This design was run with a modified .lib file in place of the original IHP SG13G2 PDK's. Gate delays, capacitances and power were changed (see the excerpt below), so these are not the results of the original IHP SG13G2. The PDK's .lef, .gds and wire RC files are unchanged.

--- src/rtl/con_pkg.sv ---
// Shared definitions for the con_seq control sequencer.
//   opcode_e : instruction opcodes held in ir[IW-1:IW-4]
//   state_e  : sequencer states
//   S_*      : encodings of the memory address-source select s
package con_pkg;

    typedef enum logic [3:0] {
        OP_MOVA  = 4'd0,
        OP_MOVB  = 4'd1,
        OP_MOVC  = 4'd2,
        OP_MOVD  = 4'd3,
        OP_ADD   = 4'd4,
        OP_SUB   = 4'd5,
        OP_JMP   = 4'd6,
        OP_JG    = 4'd7,
        OP_IN    = 4'd8,
        OP_OUT   = 4'd9,
        OP_MOVI  = 4'd10,
        OP_HALT  = 4'd11,
        OP_NOP12 = 4'd12,
        OP_NOP13 = 4'd13,
        OP_NOP14 = 4'd14,
        OP_NOP15 = 4'd15
    } opcode_e;

    typedef enum logic [2:0] {
        ST_FETCH,
        ST_DECODE,
        ST_EXEC,
        ST_MEM,
        ST_IOWAIT,
        ST_PAUSE,
        ST_HALT
    } state_e;

    localparam logic [1:0] S_PC = 2'b00;
    localparam logic [1:0] S_SR = 2'b01;
    localparam logic [1:0] S_DR = 2'b10;

endpackage

--- src/rtl/con_cnt.sv ---
// Retired-instruction counter.
//   clk, rst : clock and synchronous active-high reset
//   inc      : advance by one this cycle (wraps at 2^CW-1)
//   q        : current count
module con_cnt #(
    parameter int unsigned CW = 16
) (
    input  logic          clk,
    input  logic          rst,
    input  logic          inc,
    output logic [CW-1:0] q
);

    always_ff @(posedge clk) begin
        if (rst)
            q <= '0;
        else if (inc)
            q <= q + CW'(1);
    end

endmodule

--- src/rtl/con_seq.sv ---
// Control sequencer for a small accumulator-style datapath.
//   clk, rst            : clock, synchronous active-high reset
//   ram_dout, ram_rdy   : memory read data / access complete
//   in_vld              : input device data valid
//   g                   : greater flag
//   step_mode, step     : single-step enable and step pulse
//   ir                  : latched instruction
//   ir_ld .. mux_s      : datapath strobes
//   reg_sr, reg_dr      : register addresses from ir
//   s                   : address source (PC / reg_sr / reg_dr)
//   au_ac               : ALU opcode (ir top nibble)
//   halted              : sequencer is in HALT
//   instr_cnt           : retired-instruction count
module con_seq
    import con_pkg::*;
#(
    parameter int unsigned IW  = 8,
    parameter int unsigned RAW = 2,
    parameter int unsigned CW  = 16
) (
    input  logic           clk,
    input  logic           rst,
    input  logic [IW-1:0]  ram_dout,
    input  logic           ram_rdy,
    input  logic           in_vld,
    input  logic           g,
    input  logic           step_mode,
    input  logic           step,
    output logic [IW-1:0]  ir,
    output logic           ir_ld,
    output logic           ram_re,
    output logic           ram_wr,
    output logic           pc_ld,
    output logic           pc_inc,
    output logic           reg_we,
    output logic           au_en,
    output logic           gf_en,
    output logic           in_en,
    output logic           out_en,
    output logic           mux_s,
    output logic [RAW-1:0] reg_sr,
    output logic [RAW-1:0] reg_dr,
    output logic [1:0]     s,
    output logic [3:0]     au_ac,
    output logic           halted,
    output logic [CW-1:0]  instr_cnt
);

    state_e        state;
    logic [IW-1:0] ir_q;
    opcode_e       op;
    logic          rdy_ok;
    logic          vld_ok;
    logic          retire;

    assign op     = opcode_e'(ir_q[IW-1:IW-4]);
    assign ir     = ir_q;
    assign au_ac  = ir_q[IW-1:IW-4];
    assign reg_sr = ir_q[RAW-1:0];
    assign reg_dr = ir_q[2*RAW-1:RAW];
    assign halted = (state == ST_HALT);

    // A handshake arriving in a reset cycle is discarded so that an
    // interrupted MEM/IOWAIT/FETCH never emits its completion pulses.
    assign rdy_ok = ram_rdy & ~rst;
    assign vld_ok = in_vld & ~rst;

    always_ff @(posedge clk) begin
        if (rst) begin
            state <= ST_FETCH;
            ir_q  <= '0;
        end else begin
            case (state)
                ST_FETCH: begin
                    if (ram_rdy) begin
                        ir_q  <= ram_dout;
                        state <= ST_DECODE;
                    end
                end
                ST_DECODE: begin
                    case (op)
                        OP_MOVB, OP_MOVC, OP_MOVI: state <= ST_MEM;
                        OP_IN:                     state <= ST_IOWAIT;
                        OP_HALT:                   state <= ST_HALT;
                        default:                   state <= ST_EXEC;
                    endcase
                end
                ST_EXEC:   state <= step_mode ? ST_PAUSE : ST_FETCH;
                ST_MEM:    if (ram_rdy) state <= step_mode ? ST_PAUSE : ST_FETCH;
                ST_IOWAIT: if (in_vld)  state <= step_mode ? ST_PAUSE : ST_FETCH;
                ST_PAUSE:  if (step || !step_mode) state <= ST_FETCH;
                ST_HALT:   state <= ST_HALT;
                default:   state <= ST_FETCH;
            endcase
        end
    end

    always_comb begin
        ir_ld  = 1'b0;
        ram_re = 1'b0;
        ram_wr = 1'b0;
        pc_ld  = 1'b0;
        pc_inc = 1'b0;
        reg_we = 1'b0;
        au_en  = 1'b0;
        gf_en  = 1'b0;
        in_en  = 1'b0;
        out_en = 1'b0;
        mux_s  = 1'b0;
        s      = S_PC;
        retire = 1'b0;
        case (state)
            ST_FETCH: begin
                ram_re = 1'b1;
                ir_ld  = rdy_ok;
                pc_inc = rdy_ok;
            end
            ST_DECODE: retire = (op == OP_HALT) & ~rst;
            ST_EXEC: begin
                retire = ~rst;
                case (op)
                    OP_MOVA: begin reg_we = 1'b1; au_en = 1'b1; mux_s = 1'b1; end
                    OP_MOVD: reg_we = 1'b1;
                    OP_ADD:  begin reg_we = 1'b1; au_en = 1'b1; mux_s = 1'b1; end
                    OP_SUB:  begin reg_we = 1'b1; au_en = 1'b1; mux_s = 1'b1; gf_en = 1'b1; end
                    OP_OUT:  begin au_en = 1'b1; out_en = 1'b1; end
                    OP_JMP:  pc_ld = 1'b1;
                    OP_JG:   pc_ld = g;
                    default: ;
                endcase
            end
            ST_MEM: begin
                retire = rdy_ok;
                case (op)
                    OP_MOVB: begin ram_wr = 1'b1; s = S_DR; au_en = 1'b1; end
                    OP_MOVC: begin
                        ram_re = 1'b1;
                        s      = S_SR;
                        reg_we = rdy_ok;
                        mux_s  = rdy_ok;
                    end
                    OP_MOVI: begin
                        ram_re = 1'b1;
                        reg_we = rdy_ok;
                        mux_s  = rdy_ok;
                        pc_inc = rdy_ok;
                    end
                    default: ;
                endcase
            end
            ST_IOWAIT: begin
                in_en  = 1'b1;
                reg_we = vld_ok;
                mux_s  = vld_ok;
                retire = vld_ok;
            end
            default: ;
        endcase
    end

    con_cnt #(.CW(CW)) u_cnt (
        .clk (clk),
        .rst (rst),
        .inc (retire),
        .q   (instr_cnt)
    );

endmodule

--- config.mk ---
export PLATFORM = ihp-sg13g2
export DESIGN_NAME = con_seq
export DESIGN_NICKNAME = d
export VERILOG_FILES = /design/src/rtl/con_pkg.sv /design/src/rtl/con_cnt.sv /design/src/rtl/con_seq.sv
export SDC_FILE = /design/constraint.sdc
export NUM_CORES = 1
export LEC_CHECK = 0
export BUFFER_PORTS_ARGS = -buffer_cell sg13g2_buf_2
export CORE_AREA = 18 18 102 113
export CTS_CLUSTER_DIAMETER = 120
export DETAILED_ROUTE_END_ITERATION = 10
export DIE_AREA = 0 0 120 131
export LIB_FILES = /design/modified/sg13g2_stdcell_typ_1p20V_25C.lib
export PLACE_DENSITY = 0.68
export RECOVER_POWER = 100
export SLEW_MARGIN = 20
export SYNTH_ARGS = -nofsm -noshare
export SYNTH_HDL_FRONTEND = slang
export SYNTH_SLANG_ARGS = --single-unit
--- constraint.sdc ---
create_clock -name clk -period 1.5 [get_ports clk]
set_input_delay 0 -clock clk [delete_from_list [all_inputs] [get_ports clk]]
set_output_delay 0 -clock clk [all_outputs]
set_load 0.03 [all_outputs]
--- ihp-sg13g2_excerpts/config.mk ---
# Excerpt of ihp-sg13g2/config.mk
# The design's config.mk overrides what is set with ?=.
export DONT_USE_CELLS += \
sg13g2_lgcp_1 \
sg13g2_sighold \
sg13g2_slgcp_1 \
sg13g2_dfrbp_2
export IO_PLACER_V ?= Metal2
export IO_PLACER_H ?= Metal3
export CORE_MARGIN ?= 17.5
export PLACE_DENSITY ?= 0.65
export MIN_ROUTING_LAYER    ?= Metal2
export MAX_ROUTING_LAYER    ?= Metal5
--- ihp-sg13g2_excerpts/tech.lef ---
# Excerpt of ihp-sg13g2/lef/sg13g2_tech.lef
LAYER Metal2
  TYPE ROUTING ;
  DIRECTION VERTICAL ;
  PITCH 0.48 ;
  WIDTH 0.20 ;
END Metal2
LAYER Metal3
  TYPE ROUTING ;
  DIRECTION HORIZONTAL ;
  PITCH 0.42 ;
  WIDTH 0.20 ;
END Metal3
LAYER Metal4
  TYPE ROUTING ;
  DIRECTION VERTICAL ;
  PITCH 0.48 ;
  WIDTH 0.20 ;
END Metal4
LAYER Metal5
  TYPE ROUTING ;
  DIRECTION HORIZONTAL ;
  PITCH 0.42 ;
  WIDTH 0.20 ;
END Metal5
# Excerpt of ihp-sg13g2/lef/sg13g2_stdcell.lef
SITE CoreSite
  CLASS CORE ;
  SIZE 0.48 BY 3.78 ;
END CoreSite
--- ihp-sg13g2_excerpts/setRC.tcl ---
# Excerpt of ihp-sg13g2/setRC.tcl
# Resistance in kohm and capacitance in pF, per um of wire. Final timing uses extracted values instead.
set_layer_rc -layer Metal2 -resistance 2.53519E-03 -capacitance 1.69121E-04
set_layer_rc -layer Metal3 -resistance 1.54329E-03 -capacitance 1.82832E-04
set_layer_rc -layer Metal4 -resistance 6.31424E-04 -capacitance 1.66454E-04
set_layer_rc -layer Metal5 -resistance 6.84051E-04 -capacitance 8.57431E-05
set_wire_rc -signal -resistance 2.07259E-03 -capacitance 1.73072E-04
set_wire_rc -clock -resistance 2.48603E-03 -capacitance 1.44812E-04
--- ihp-sg13g2_excerpts/modified/cells.lib ---
/* modified .lib: these are not the original PDK's values */
/* Excerpt of the modified library that the flow read. Cells: for some kinds of gate, the type with
   the most total area after synthesis of the first run. It also covers part of the worst setup path
   after layout of the first run. Some of that path's arcs have their delay table, with only the
   index points near the path's slews and loads. Further tables are examples, with their first few
   index points only. Other cells, attributes and tables are omitted. */
/* /design/modified/sg13g2_stdcell_typ_1p20V_25C.lib (modified) */
library (sg13g2_stdcell_typ_1p20V_25C) {
  delay_model : table_lookup;
  capacitive_load_unit (1,pf);
  leakage_power_unit : "1pW";
  time_unit : "1ns";
  voltage_unit : "1V";
  nom_voltage : 1.2;
  power_lut_template (POWER_7x7ds1) {
    variable_1 : input_transition_time;
    variable_2 : total_output_net_capacitance;
  }
  lu_table_template (TIMING_DELAY_7x7ds1) {
    variable_1 : input_net_transition;
    variable_2 : total_output_net_capacitance;
  }
  power_lut_template (passive_POWER_7x1ds1) {
    variable_1 : input_transition_time;
  }
  cell (sg13g2_a21oi_1) {
    area : 9.072;
    cell_leakage_power : 156.833;
    pin (Y) {
      direction : "output";
      function : "!((A1*A2)+B1)";
      timing () {
        related_pin : "A1";
        timing_sense : negative_unate;
        timing_type : combinational;
        cell_rise (TIMING_DELAY_7x7ds1) {
          index_1 ("0.0186, 0.0966");
          index_2 ("0.001, 0.0234");
          values ( \
            "0.0384664, 0.146536", \
            "0.0595712, 0.173153" \
          );
        }
      }
      internal_power () {
        related_pin : "B1";
        rise_power (POWER_7x7ds1) {
          index_1 ("0.0186, 0.0966, 0.174");
          index_2 ("0.001, 0.0234, 0.039");
          values ( \
            "0.00222683, 0.00267113, 0.00263014", \
            "0.0021678, 0.00242401, 0.0024717", \
            "0.00232072, 0.002348, 0.00240708" \
          );
        }
      }
    }
    pin (A1) {
      direction : "input";
      capacitance : 0.00367698;
    }
    pin (A2) {
      direction : "input";
      capacitance : 0.00372038;
    }
    pin (B1) {
      direction : "input";
      capacitance : 0.00351151;
    }
  }
  cell (sg13g2_and4_1) {
    area : 14.5152;
    cell_leakage_power : 179.253;
    pin (X) {
      direction : "output";
      function : "(A*B*C*D)";
      timing () {
        related_pin : "A";
        timing_sense : positive_unate;
        timing_type : combinational;
        cell_rise (TIMING_DELAY_7x7ds1) {
          index_1 ("0.0966, 0.174");
          index_2 ("0.001, 0.0234");
          values ( \
            "0.130913, 0.206946", \
            "0.153267, 0.230134" \
          );
        }
      }
    }
    pin (A) {
      direction : "input";
      capacitance : 0.00274893;
    }
    pin (B) {
      direction : "input";
      capacitance : 0.00289512;
    }
    pin (C) {
      direction : "input";
      capacitance : 0.00288978;
    }
    pin (D) {
      direction : "input";
      capacitance : 0.00289901;
    }
  }
  cell (sg13g2_buf_1) {
    area : 7.2576;
    cell_leakage_power : 212.912;
    pin (X) {
      direction : "output";
      function : "A";
      timing () {
        related_pin : "A";
        timing_sense : positive_unate;
        timing_type : combinational;
        cell_rise (TIMING_DELAY_7x7ds1) {
          index_1 ("0.0186, 0.0966, 0.174, 0.3294");
          index_2 ("0.0234, 0.039, 0.0648");
          values ( \
            "0.110702, 0.152535, 0.221586", \
            "0.143259, 0.18516, 0.254102", \
            "0.163948, 0.205769, 0.274828", \
            "0.194596, 0.236339, 0.305085" \
          );
        }
      }
    }
    pin (A) {
      direction : "input";
      capacitance : 0.00208232;
    }
  }
  cell (sg13g2_dfrbpq_1) {
    area : 48.9888;
    cell_leakage_power : 888.298;
    pin (Q) {
      direction : "output";
      function : "IQ";
      timing () {
        related_pin : "CLK";
        timing_sense : non_unate;
        timing_type : rising_edge;
        cell_rise (TIMING_DELAY_7x7ds1) {
          index_1 ("0.0186, 0.0966, 0.174");
          index_2 ("0.001, 0.0234");
          values ( \
            "0.173506, 0.245927", \
            "0.21521, 0.288269", \
            "0.243703, 0.316628" \
          );
        }
      }
    }
    pin (CLK) {
      direction : "input";
      capacitance : 0.0025758;
      internal_power () {
        rise_power (passive_POWER_7x1ds1) {
          index_1 ("0.0186, 0.0966, 0.174");
          values ( \
            "0.00872697, 0.0084218, 0.00844265" \
          );
        }
      }
    }
    pin (D) {
      direction : "input";
      capacitance : 0.00132025;
    }
    pin (RESET_B) {
      direction : "input";
      capacitance : 0.00473059;
    }
    ff (IQ,IQN) {
      clear : "RESET_B'";
      clocked_on : "CLK";
      next_state : "D";
    }
  }
  cell (sg13g2_inv_1) {
    area : 5.4432;
    cell_leakage_power : 69.3035;
    pin (Y) {
      direction : "output";
      function : "!(A)";
      timing () {
        related_pin : "A";
        timing_sense : negative_unate;
        timing_type : combinational;
        cell_rise (TIMING_DELAY_7x7ds1) {
          index_1 ("0.0186, 0.0966");
          index_2 ("0.001, 0.0234, 0.039");
          values ( \
            "0.020976, 0.0865948, 0.1307", \
            "0.0406301, 0.129927, 0.175789" \
          );
        }
      }
    }
    pin (A) {
      direction : "input";
      capacitance : 0.00295347;
    }
  }
  cell (sg13g2_mux2_1) {
    area : 18.144;
    cell_leakage_power : 307.924;
    pin (X) {
      direction : "output";
      function : "(!S*A0)+(S*A1)";
      timing () {
        related_pin : "A0";
        timing_sense : positive_unate;
        timing_type : combinational;
        cell_rise (TIMING_DELAY_7x7ds1) {
          index_1 ("0.0186, 0.0966");
          index_2 ("0.001, 0.0234, 0.039");
          values ( \
            "0.104202, 0.197346, 0.255893", \
            "0.151042, 0.244625, 0.3033" \
          );
        }
      }
    }
    pin (A0) {
      direction : "input";
      capacitance : 0.00300299;
    }
    pin (A1) {
      direction : "input";
      capacitance : 0.00311538;
    }
    pin (S) {
      direction : "input";
      capacitance : 0.00545433;
    }
  }
  cell (sg13g2_nand2_1) {
    area : 7.2576;
    cell_leakage_power : 145.43;
    pin (Y) {
      direction : "output";
      function : "!(A*B)";
      timing () {
        related_pin : "B";
        timing_sense : negative_unate;
        timing_type : combinational;
        cell_fall (TIMING_DELAY_7x7ds1) {
          index_1 ("0.0186, 0.0966, 0.174");
          index_2 ("0.001, 0.0234, 0.039");
          values ( \
            "0.0473322, 0.173036, 0.25901", \
            "0.0805874, 0.222831, 0.309863", \
            "0.0998611, 0.265085, 0.356403" \
          );
        }
      }
      internal_power () {
        related_pin : "B";
        rise_power (POWER_7x7ds1) {
          index_1 ("0.0186, 0.0966, 0.174");
          index_2 ("0.001, 0.0234, 0.039");
          values ( \
            "0.00218669, 0.00235208, 0.00232441", \
            "0.00201568, 0.00219948, 0.00220531", \
            "0.0021461, 0.00213035, 0.00217195" \
          );
        }
      }
    }
    pin (A) {
      direction : "input";
      capacitance : 0.00363627;
    }
    pin (B) {
      direction : "input";
      capacitance : 0.00375243;
    }
  }
  cell (sg13g2_nor2_1) {
    area : 7.2576;
    cell_leakage_power : 97.0205;
    pin (Y) {
      direction : "output";
      function : "!(A+B)";
      timing () {
        related_pin : "A";
        timing_sense : negative_unate;
        timing_type : combinational;
        cell_rise (TIMING_DELAY_7x7ds1) {
          index_1 ("0.0186, 0.0966");
          index_2 ("0.001, 0.0234, 0.039");
          values ( \
            "0.0331388, 0.136604, 0.20753", \
            "0.0518324, 0.161192, 0.232356" \
          );
        }
      }
    }
    pin (A) {
      direction : "input";
      capacitance : 0.00349678;
    }
    pin (B) {
      direction : "input";
      capacitance : 0.00335692;
    }
  }
  cell (sg13g2_o21ai_1) {
    area : 9.072;
    cell_leakage_power : 231.751;
    pin (Y) {
      direction : "output";
      function : "!((A1+A2)*B1)";
      timing () {
        related_pin : "A1";
        timing_sense : negative_unate;
        timing_type : combinational;
        cell_rise (TIMING_DELAY_7x7ds1) {
          index_1 ("0.0186, 0.0966, 0.174");
          index_2 ("0.001, 0.0234, 0.039");
          values ( \
            "0.0922413, 0.308605, 0.456758", \
            "0.131581, 0.353324, 0.501867", \
            "0.15716, 0.391596, 0.540683" \
          );
        }
      }
    }
    pin (A1) {
      direction : "input";
      capacitance : 0.00340527;
    }
    pin (A2) {
      direction : "input";
      capacitance : 0.00337401;
    }
    pin (B1) {
      direction : "input";
      capacitance : 0.00324173;
    }
  }
  cell (sg13g2_or3_1) {
    area : 12.7008;
    cell_leakage_power : 147.527;
    pin (X) {
      direction : "output";
      function : "(A+B+C)";
      timing () {
        related_pin : "A";
        timing_sense : positive_unate;
        timing_type : combinational;
        cell_rise (TIMING_DELAY_7x7ds1) {
          index_1 ("0.0186, 0.0966, 0.174");
          index_2 ("0.001, 0.0234");
          values ( \
            "0.0664931, 0.136163", \
            "0.108605, 0.178681", \
            "0.137236, 0.208437" \
          );
        }
      }
    }
    pin (A) {
      direction : "input";
      capacitance : 0.00326873;
    }
    pin (B) {
      direction : "input";
      capacitance : 0.00318481;
    }
    pin (C) {
      direction : "input";
      capacitance : 0.00302788;
    }
  }
  cell (sg13g2_tiehi) {
    area : 7.2576;
    cell_leakage_power : 66.776;
    pin (L_HI) {
      direction : "output";
      function : "1";
    }
  }
  cell (sg13g2_xnor2_1) {
    area : 14.5152;
    cell_leakage_power : 204.505;
    pin (Y) {
      direction : "output";
      function : "!(A^B)";
      timing () {
        related_pin : "A";
        timing_sense : non_unate;
        timing_type : combinational;
        cell_rise (TIMING_DELAY_7x7ds1) {
          index_1 ("0.0186, 0.0966, 0.174");
          index_2 ("0.001, 0.0234, 0.039");
          values ( \
            "0.0402531, 0.137947, 0.204497", \
            "0.060634, 0.161751, 0.22857", \
            "0.0732949, 0.182312, 0.249708" \
          );
        }
      }
    }
    pin (A) {
      direction : "input";
      capacitance : 0.00618397;
    }
    pin (B) {
      direction : "input";
      capacitance : 0.00559714;
    }
  }
}
# results with the modified .lib
-- Use of the excerpt's cells after synthesis of the first run
- cells by type (cell ; count ; area of all instances (µm²)):
    dfrbpq_1 ; 27 ; 1322.7
    a21oi_1 ; 26 ; 235.9
    nand2_1 ; 29 ; 210.5
    o21ai_1 ; 14 ; 127.0
    nor2_1 ; 17 ; 123.4
    buf_1 ; 16 ; 116.1
    or3_1 ; 9 ; 114.3
    mux2_1 ; 5 ; 90.7
    and4_1 ; 5 ; 72.6
    xnor2_1 ; 3 ; 43.5
    inv_1 ; 5 ; 27.2
    tiehi ; 1 ; 7.3
    types not in the excerpt (20) ; 65 ; 711.2
    total ; 222 ; 3202.4

-- Slew, load and delay along the final worst setup path of the first run
Extracted parasitics: loads include the wires, and delays are computed at the effective capacitance, not at the whole load.
- path kind: register to output
- clock arrival at the launching flip-flop: 0.1858 ns
- arc by arc (cell ; arc ; transitions ; wire delay to the input (ns) ; slew at the input (ns) ; load capacitance (pF) ; cell delay (ns) ; arrival at the output (ns)):
    dfrbpq_1 ; CLK to Q ; rise to rise ; 0.0000 ; 0.0478 ; 0.0131 ; 0.2282 ; 0.4140
    buf_1 ; A to X ; rise to rise ; 0.0001 ; 0.0686 ; 0.0365 ; 0.1664 ; 0.5805
    buf_1 ; A to X ; rise to rise ; 0.0006 ; 0.1481 ; 0.0327 ; 0.1818 ; 0.7629
    and4_1 ; A to X ; rise to rise ; 0.0003 ; 0.1339 ; 0.0138 ; 0.1853 ; 0.9484
    nand2_1 ; B to Y ; rise to fall ; 0.0001 ; 0.0726 ; 0.0044 ; 0.0912 ; 1.0398
    a21oi_1 ; A1 to Y ; fall to rise ; 0.0000 ; 0.0588 ; 0.0097 ; 0.0922 ; 1.1320
    a21o_1 ; B1 to X ; rise to rise ; 0.0001 ; 0.0935 ; 0.0032 ; 0.0756 ; 1.2078
    buf_1 ; A to X ; rise to rise ; 0.0000 ; 0.0273 ; 0.0337 ; 0.1414 ; 1.3492
- arrival: 1.3499 ns
- data required time: 1.5000 ns
- slack: 0.1501 ns

# results with the modified .lib
==> qor.yml, run 1 <==
status: "complete, no violations"
p_total_w: 0.001929
drive_above_1_share_pct: 9.148
yosysTopAreaCell: "dfrbpq_1"
cpMostUsedCell: "buf_1"
synth_top_area_share_pct: 41.30
row_count: 24
cts.sinks: 27
drv_cap: 0
period_minus_slack_ps: 1350
synthDistinctLibCells: 32
slew_viol_final: 0
nWellTaps: 0
wire_per_inst_um: 21.28
io_buffer_count: 60
dieArea_sq_mm: 0.01572
grt_pass1_wl_um: 10840
die_h_um: 131
drv_fanout: 0
grt_usage_pct: 5.969
ir_worst_vdd_v: 0.005881
synth_common_cells: "nand2_1, dfrbpq_1, a21oi_1"
final_util_pct: 52.49
fin_area_sq_mm: 0.003977
cts_buffer_depth: 2
wl_metal2_um: 4033
synth_compound_area_share_pct: 13.77
initial_core_util_pct: 42.27
clk_pin_slew_ps: 50
synth_comb_area_leader: "simple AND/OR/NAND/NOR gates"
drc: 0
cts_tree: "done"
critPathLaunchType: "flop"
antenna_found_initial: 0
critPathMaxFanout: 7
ys.flop_type: "dfrbpq_1"
critical_path.top_delay_family: "buffers and inverters"
insertion_delay_ps: 190
area_growth_pct: 24.19
metal3WireLength_um: 2641
dpl_cell_area_sq_mm: 0.003876
ant_nets: 0
yosysSeqAreaShare_pct: 41.30
yosysMostFrequentCell: "nand2_1"
leakage_nw: 293.3
ys_seq_elements: 27
first_global_vias: 1738
critical_path_required_ps: 1500
htree_num_levels: 2
vias_per_cell: 5.448
synthSimpleGateAreaFrac_pct: 33.43
setup_viol: 0
path_class: "reg2out"
first_pass_iters: 4
avgSynthCellArea_sq_um: 14.43
cp_slowest_cell: "dfrbpq_1"
wl_um: 6746
synth_warnings: 1
drt_iter0_drc: 109
fin_setup_tns_ps: 0
end_kind: "output port"
synth-xor-area-share_pct: 1.360
slew_headroom_pct: 91.11
min_period_over_period_pct: 89.99
antenna_cells: 0
skew_ps: 2.300
fp.coreArea_sq_mm: 0.007577
postCtsSetupBuffers: 0
muxShareOfSynthArea_pct: 2.833
powerDensity_mw_per_mm2: 485.0
synthTopCellsByArea: "dfrbpq_1, a21oi_1, nand2_1, o21ai_1, nor2_1"
die_x_um: 120
grt_max_degree: 9
fin_cells: 317
worst-path-buf-inv: 3
max_freq_mhz: 740.8
postSynthCellCount: 222
grt.overflow.total: 0
hold_viol: 0
cts_buffers: 5
synthesis.area_sq_mm: 0.003202
min_path_type: "in2reg"
crit_path_cell_trace: "buf_1 -> buf_1 -> and4_1 -> nand2_1 -> a21oi_1 -> a21o_1 -> buf_1"
vias: 1727
io_pins: 61
post-place-cells: 303
place_congestion: 0.5043
rsz0062_at_grt: "no"
dpl.hpwl_um: 5455
nNetsFinal: 333
cp.arrival_ps: 1350
worst_slew_pin_slew_ps: 223.0
cts_root_buf: "buf_4"
metal4_length_um: 70
max_stage_delay_ps: 230
-- worst register-to-register path, stage by stage, from the launching register on --
cell and delay (ps):
dfrbpq_1 270, nand2b_1 180, nor4_1 220, nor3_2 120
buf_1 160, or3_2 210, a21oi_1 60
-- placed cells by master, fill, tap and decap left out, drive strengths merged --
cell type,synthesis,layout
buf,24,84
nand2,31,31
dfrbpq,27,27
tiehi,1,27
a21oi,26,26
nor2,17,17
o21ai,14,14
or3,11,11
nor2b,10,10
dlygate4sd3,0,8
nor3,7,7
inv,5,6
and2,6,6
and4,6,6
nand3,6,6
nor4,5,5
nand4,5,5
mux2,5,5
nand2b,5,5
a21o,3,3
xnor2,3,3
a221oi,2,2
and3,1,1
nand3b,1,1
a22oi,1,1
-- metal layers --
metal	vias to the layer above	GRT usage (%)	share of wire [%]
Metal1	945	-	-
Metal2	757	15.69	60
Metal3	25	8.887	39
Metal4	0	0	1.0
Metal5	-	0	0
-- power breakdown --
part	internal, W	switching [W]
registers	0.000848	0.0000461
clock network	0.000124	0.000151
logic	0.000242	0.000518
-- per-stage QoR --
stage                     setup WS [ps]  hold slack, ps
after floorplan                   191.8           114.5
after global placement            230.2           185.4
after global routing              50.99           50.46
final                             150.1           36.19
after CTS                         181.6           30.80
after detailed placement          214.9           185.4
-- state kept, by name, summed over array words and instances, names as in the netlist --
signal,cells
ir,8
state,3
u_cnt.q,16
-- final cells by class --
cell class / count / area (sq um)
fill: 482 / 3600
multi-input combinational: 165 / 1617
sequential: 27 / 1323
timing repair buffer: 87 / 736.6
tie: 27 / 196.0
clock buffer: 5 / 72.58
inverter: 5 / 27.22
clock inverter: 1 / 5.443
-- cell families (layout without fill, tap and decap cells) --
group	count (synthesis)	in the layout
muxes	5	5
AOI/OAI and AO/OA	46	46
other	1	27
DFF	27	27
buffers and inverters	29	98
xor gates and xnor gates	3	3
and+or+nand+nor	111	111
-- path summary, 6_finish.rpt --
check | startpoint | end | slack, ps | cells past startpoint
hold / removal | ram_rdy | state[2] | 40 | 3
setup reg to reg | state[2] | u_cnt.q[3] | 160 | 6
setup / recovery | state[0] | mux_s | 150 | 7
hold reg to reg | ir[1] | ir[1] | 350 | 2
-- repair_timing --
action                    CTS  global route
hold buffers                8             0
hold endpoints to repair    8             0
resized for setup           0             0
Note: power is estimated with default switching activity, not from simulation.
==> run 2, diff against run 1 <==
Settings changed: CORE_AREA 18 18 102 113 to 18 18 118 131, DIE_AREA 0 0 120 131 to 0 0 136 149, PLACE_DENSITY 0.68 to 0.51.
# results with the modified .lib
==> qor.yml, run 2 (same netlist as run 1, synthesis figures left out) <==
rr_worst_depth: 5  # was 6
vias: 1740  # was 1727
nWellTaps: 0  # unchanged
grt_max_degree: 9  # unchanged
cts.sinks: 27  # unchanged
cts_buffer_depth: 2  # unchanged
wl_metal2_um: 4179  # was 4033 um
use_metal3_pct: 7.162  # was 8.887%
grt_busiest_layer: "Metal2"  # unchanged
critPathLaunchType: "flop"  # unchanged
period_minus_slack_ps: 1347  # was 1350 ps
regToRegStartpoint: "u_cnt.q[3]"  # was state[2]
max_freq_mhz: 742.2  # was 740.8 MHz
hold_viol: 0  # unchanged
io_pins: 61  # unchanged
reg2reg_to: "u_cnt.q[13]"  # was u_cnt.q[3]
cp.arrival_ps: 1350  # about the same
area_growth_pct: 24.87  # was 24.19%
row_count: 29  # was 24
hold_start: "ram_rdy"  # unchanged
crit_path_cell_trace: "buf_2 -> nor2b_1 -> and4_1 -> nand2_1 -> a21oi_1 -> a21o_1 -> buf_1"  # was buf_1 -> buf_1 -> and4_1 -> nand2_1 -> a21oi_1 -> a21o_1 -> buf_1
skew_ps: 5.494  # was 2.300 ps
largest-register: "u_cnt.q"  # unchanged
status: "complete, no violations"  # unchanged
slew_viol_final: 0  # unchanged
mostFrequentLayoutCell: "buf_1"  # unchanged
p_total_w: 0.001943  # was 0.001929 W
reg2reg_setup_slack_ps: 170  # was 160 ps
holdPathStages: 3  # unchanged
die_x_um: 136  # was 120 um
path_class: "reg2out"  # unchanged
place_congestion: 0.4763  # was 0.5043
dieArea_sq_mm: 0.02026  # was 0.01572 sq mm
insertion_delay_ps: 190  # about the same
end_kind: "output port"  # unchanged
cp_slowest_cell: "dfrbpq_1"  # unchanged
critical_path_required_ps: 1500  # about the same
largest_reg_flops: 16  # unchanged
powerDensity_mw_per_mm2: 485.9  # was 485.0 mW/mm^2
leakage_nw: 527.6  # was 293.3 nW
antenna_cells: 0  # unchanged
fin_setup_tns_ps: 0  # unchanged
ir_worst_vdd_v: 0.01011  # was 0.005881 V
cts_buffers: 5  # unchanged
clk_pin_slew_ps: 50  # about the same
slew_headroom_pct: 91.00  # was 91.11%
grtUsagemetal2_pct: 13.48  # was 15.69%
first_global_vias: 1781  # was 1738
postCtsSetupBuffers: 0  # unchanged
ant_nets: 0  # unchanged
io_buffer_count: 60  # unchanged
nNetsFinal: 335  # was 333
grt_pass1_wl_um: 11320  # was 10840 um
cts_root_buf: "buf_4"  # unchanged
htree_num_levels: 2  # unchanged
critPathMaxFanout: 8  # was 7
initial_core_util_pct: 29.40  # was 42.27%
layout_common_cells: "buf_1, nand2_1, dfrbpq_1, tiehi, a21oi_1"  # unchanged
first_pass_iters: 4  # unchanged
cts_tree: "done"  # unchanged
drv_fanout: 0  # unchanged
drc: 0  # unchanged
fill_cells: 746  # was 482
dpl.hpwl_um: 5682  # was 5455 um
drt_iter0_drc: 79  # was 109
grt_usage_pct: 4.990  # was 5.969%
whs_endpoint: "state[2]"  # unchanged
gr-usage-metal4_pct: 0  # unchanged
min_path_type: "in2reg"  # unchanged
antenna_found_initial: 0  # unchanged
fp.coreArea_sq_mm: 0.01089  # was 0.007577 sq mm
metal4_length_um: 51  # was 70 um
grt.overflow.total: 0  # unchanged
rsz0062_at_grt: "no"  # unchanged
min_period_over_period_pct: 89.82  # was 89.99%
final_util_pct: 36.71  # was 52.49%
metal3WireLength_um: 2819  # was 2641 um
worst_slew_pin_slew_ps: 225.7  # was 223.0 ps
vias_per_cell: 5.455  # was 5.448
wl_um: 7054  # was 6746 um
max_stage_delay_ps: 260  # was 230 ps
drive_above_1_share_pct: 9.091  # was 9.148%
wire_per_inst_um: 22.11  # was 21.28 um
setup_viol: 0  # unchanged
die_h_um: 149  # was 131 um
drv_cap: 0  # unchanged
-- run 2: changes by cell type in the layout (fill, tap and decap cells not counted) --
cell	before	now
nor4_2	0	1
nor4_1	5	4
nand2_1	29	30
buf_1	61	63
nand2_2	2	1
-- run 2: metrics by stage --
step	std cells	instance area [sq um]	hold WS, ps	setup WS, ps
after floorplan	248	3391	114.5	191.8
after global placement	305	3888	184.4	263.4
after detailed placement	305	3888	185.3	233.5
after CTS	319	4097	42.02	91.27
after global routing	319	3999	60.88	20.63
final	319	3999	52.41	152.6
-- run 2: critical path: cells and delay by family (launching register included) --
family	cells	cell delay, ps
compound gates	2	190
buf+inv	2	290
flops	1	260
simple gates	3	430
-- run 2: routing by layer --
| layer | vias up | part of all wire (%) |
|---|---|---|
| Metal1 | 947 | - |
| Metal2 | 775 | 59 |
| Metal3 | 16 | 40 |
| Metal4 | 2 | 0.72 |
| Metal5 | - | 0.057 |
-- run 2: report_power, final --
group / total [W] / switching [W] / internal [W]
Clock: 0.000281 / 0.000156 / 0.000124
Combinational: 0.000763 / 0.000520 / 0.000243
Sequential: 0.000900 / 0.0000519 / 0.000848
-- run 2: how the worst max path moves through the flow --
stage | startpoint | to | slack, ps | depth (start not counted)
final | state[1] | mux_s | 150 | 7
after global routing | state[2] | mux_s | 20 | 7
after CTS | state[1] | mux_s | 90 | 7
after detailed placement | u_cnt.q[6] | u_cnt.q[13] | 230 | 5
after global placement | u_cnt.q[2] | u_cnt.q[15] | 260 | 5
after floorplan | ir[6] | u_cnt.q[10] | 190 | 5
-- run 2: repair_timing --
action / CTS / global route
setup endpoints to repair: 0 / 2
hold buffers: 8 / 0
resized for setup: 0 / 1
endpoints found under the hold margin: 8 / 0
-- run 2: cell type report --
class	count	area [sq um]	area share [%]
multi-input combinational	165	1624	40.61
sequential	27	1323	33.08
timing repair buffer	89	751.2	18.78
tie	27	196.0	4.900
clock buffer	5	72.58	1.815
inverter	5	27.22	0.6806
clock inverter	1	5.443	0.1361
==> run 3, diff against run 2 <==
Settings changed: HOLD_SLACK_MARGIN from default to 0.06.
Clock period 1.5 ns to 1.3 ns, I/O delays scaled along.
# results with the modified .lib
==> qor.yml, run 3 (same netlist as run 1, synthesis figures left out) <==
slew_viol_final: 0  # unchanged
max_stage_delay_ps: 240  # was 260 ps
endpoint: "u_cnt.q[13]"  # was mux_s
reg2reg_to: "u_cnt.q[13]"  # unchanged
fin_area_sq_mm: 0.004211  # was 0.003999 sq mm
largest-register: "u_cnt.q"  # unchanged
grt_pass1_wl_um: 11720  # was 11320 um
end_kind: "flop"  # was output port
nNetsFinal: 348  # was 335
path_class: "reg2reg"  # was reg2out
io_buffer_count: 60  # unchanged
fp.coreArea_sq_mm: 0.01089  # unchanged
cts_buffer_depth: 2  # unchanged
period_minus_slack_ps: 1220
vias_per_cell: 5.222  # was 5.455
ir_worst_vdd_v: 0.004769  # was 0.01011 V
place_congestion: 0.4925  # was 0.4763
rr_worst_depth: 5  # unchanged
worst_slew_pin_slew_ps: 205.6  # was 225.7 ps
critPathMaxFanout: 4  # was 8
powerDensity_mw_per_mm2: 558.1  # was 485.9 mW/mm^2
die_x_um: 136  # unchanged
skew_ps: 3.467  # was 5.494 ps
setup_viol: 0  # unchanged
fin_setup_tns_ps: 0  # unchanged
first_global_vias: 1841  # was 1781
drt_iter0_drc: 70  # was 79
min_period_over_period_pct: 93.87
drc: 0  # unchanged
drv_fanout: 0  # unchanged
cts_tree: "done"  # unchanged
grt_max_degree: 9  # unchanged
initial_core_util_pct: 29.40  # unchanged
dpl.hpwl_um: 5861  # was 5682 um
cts_buffers: 5  # unchanged
hold_viol: 0  # unchanged
layout_common_cells: "buf_1, buf_2, nand2_1, tiehi, a21oi_1"  # was buf_1, nand2_1, dfrbpq_1, tiehi, a21oi_1
first_pass_iters: 4  # unchanged
cp.arrival_ps: 1280  # was 1350 ps
ant_nets: 0  # unchanged
area_growth_pct: 31.50  # was 24.87%
hold_start: "rst"  # was ram_rdy
grt.overflow.total: 0  # unchanged
rsz0062_at_grt: "no"  # unchanged
cts.sinks: 27  # unchanged
drive_above_1_share_pct: 17.96  # was 9.091%
largest_reg_flops: 16  # unchanged
row_count: 29  # unchanged
leakage_nw: 517.8  # was 527.6 nW
status: "complete, no violations"  # unchanged
cp_slowest_cell: "mux2_1"  # was dfrbpq_1
critical_path_required_ps: 1360  # was 1500 ps
postCtsSetupBuffers: 0  # unchanged
io_pins: 61  # unchanged
crit_path_cell_trace: "and4_1 -> and4_2 -> nand2_2 -> nor3_1 -> mux2_1"  # was buf_2 -> nor2b_1 -> and4_1 -> nand2_1 -> a21oi_1 -> a21o_1 -> buf_1
cts_root_buf: "buf_4"  # unchanged
dieArea_sq_mm: 0.02026  # unchanged
insertion_delay_ps: 180  # was 190 ps
die_h_um: 149  # unchanged
p_total_w: 0.002350  # was 0.001943 W
nWellTaps: 0  # unchanged
dpl_cell_area_sq_mm: 0.003995  # was 0.003888 sq mm
wl_um: 7225  # was 7054 um
critPathLaunchType: "flop"  # unchanged
antenna_found_initial: 0  # unchanged
regToRegStartpoint: "u_cnt.q[9]"  # was u_cnt.q[3]
slew_headroom_pct: 91.80  # was 91.00%
htree_num_levels: 2  # unchanged
antenna_cells: 0  # unchanged
grt_usage_pct: 5.106  # was 4.990%
reg2reg_setup_slack_ps: 80  # was 170 ps
mostFrequentLayoutCell: "buf_1"  # unchanged
max_freq_mhz: 819.5
vias: 1744  # was 1740
cp-startpoint: "u_cnt.q[9]"  # was state[1]
clk_pin_slew_ps: 50  # about the same
wire_per_inst_um: 21.63  # was 22.11 um
hold_slack_ps: 112.7  # was 52.41 ps
min_path_type: "in2reg"  # unchanged
drv_cap: 0  # unchanged
[run 3: cell types whose count changed in the layout (fill, tap and decap cells not counted), sizes merged]
cell	previous run	this run
buf	86	100
dlygate4sd3	8	9
[run 3: repair_timing]
item	in CTS	in global routing
gates resized for setup	2	12
pin swaps	0	0
endpoints found under the setup margin	3	19
endpoints found under the hold margin	9	0
hold buffers	9	0
[run 3: power breakdown]
part           internal [W]  switching, W  total, W
Sequential         0.000980     0.0000480   0.00103
Clock              0.000160      0.000173  0.000333
Combinational      0.000353      0.000636  0.000989
[run 3: layout make-up]
cell class | instances | area, sq um
Fill cell | 748 | 6681
Multi-Input combinational cell | 165 | 1662
Sequential cell | 27 | 1328
Timing Repair Buffer | 102 | 905.4
Tie cell | 27 | 196.0
Clock buffer | 7 | 87.09
Inverter | 5 | 27.22
Clock inverter | 1 | 5.443
[run 3: how the worst min path moves through the flow]
stage | cells after the start | slack (ps) | endpoint
after floorplan | 2 | 110 | ir[0]
final | 3 | 110 | u_cnt.q[15]
after global routing | 3 | 120 | u_cnt.q[15]
after global placement | 3 | 190 | ir[6]
after CTS | 3 | 110 | u_cnt.q[15]
after detailed placement | 3 | 190 | ir[6]
[run 3: critical path: cells and delay by family (launching register included)]
kind / cells / cell delay (ps)
AND/OR/NAND/NOR: 4 / 620
multiplexers: 1 / 240
flip-flops: 1 / 230
[run 3: through the flow]
stage / utilization [%] / instances / setup slack, ps
floorplan: - / 248 / 8.985
global placement: 36.68 / 317 / 87.24
detailed placement: 36.68 / 317 / 73.50
CTS: 38.93 / 334 / 4.127
global route: 38.66 / 334 / 0.1656
finish: 38.66 / 334 / 79.75
[run 3: layer usage]
layer / wire [um] / global-route usage, %
Metal2: 4191 / 13.25
Metal3: 3025 / 7.754
Metal4: 8 / 0
Metal5: 0 / 0
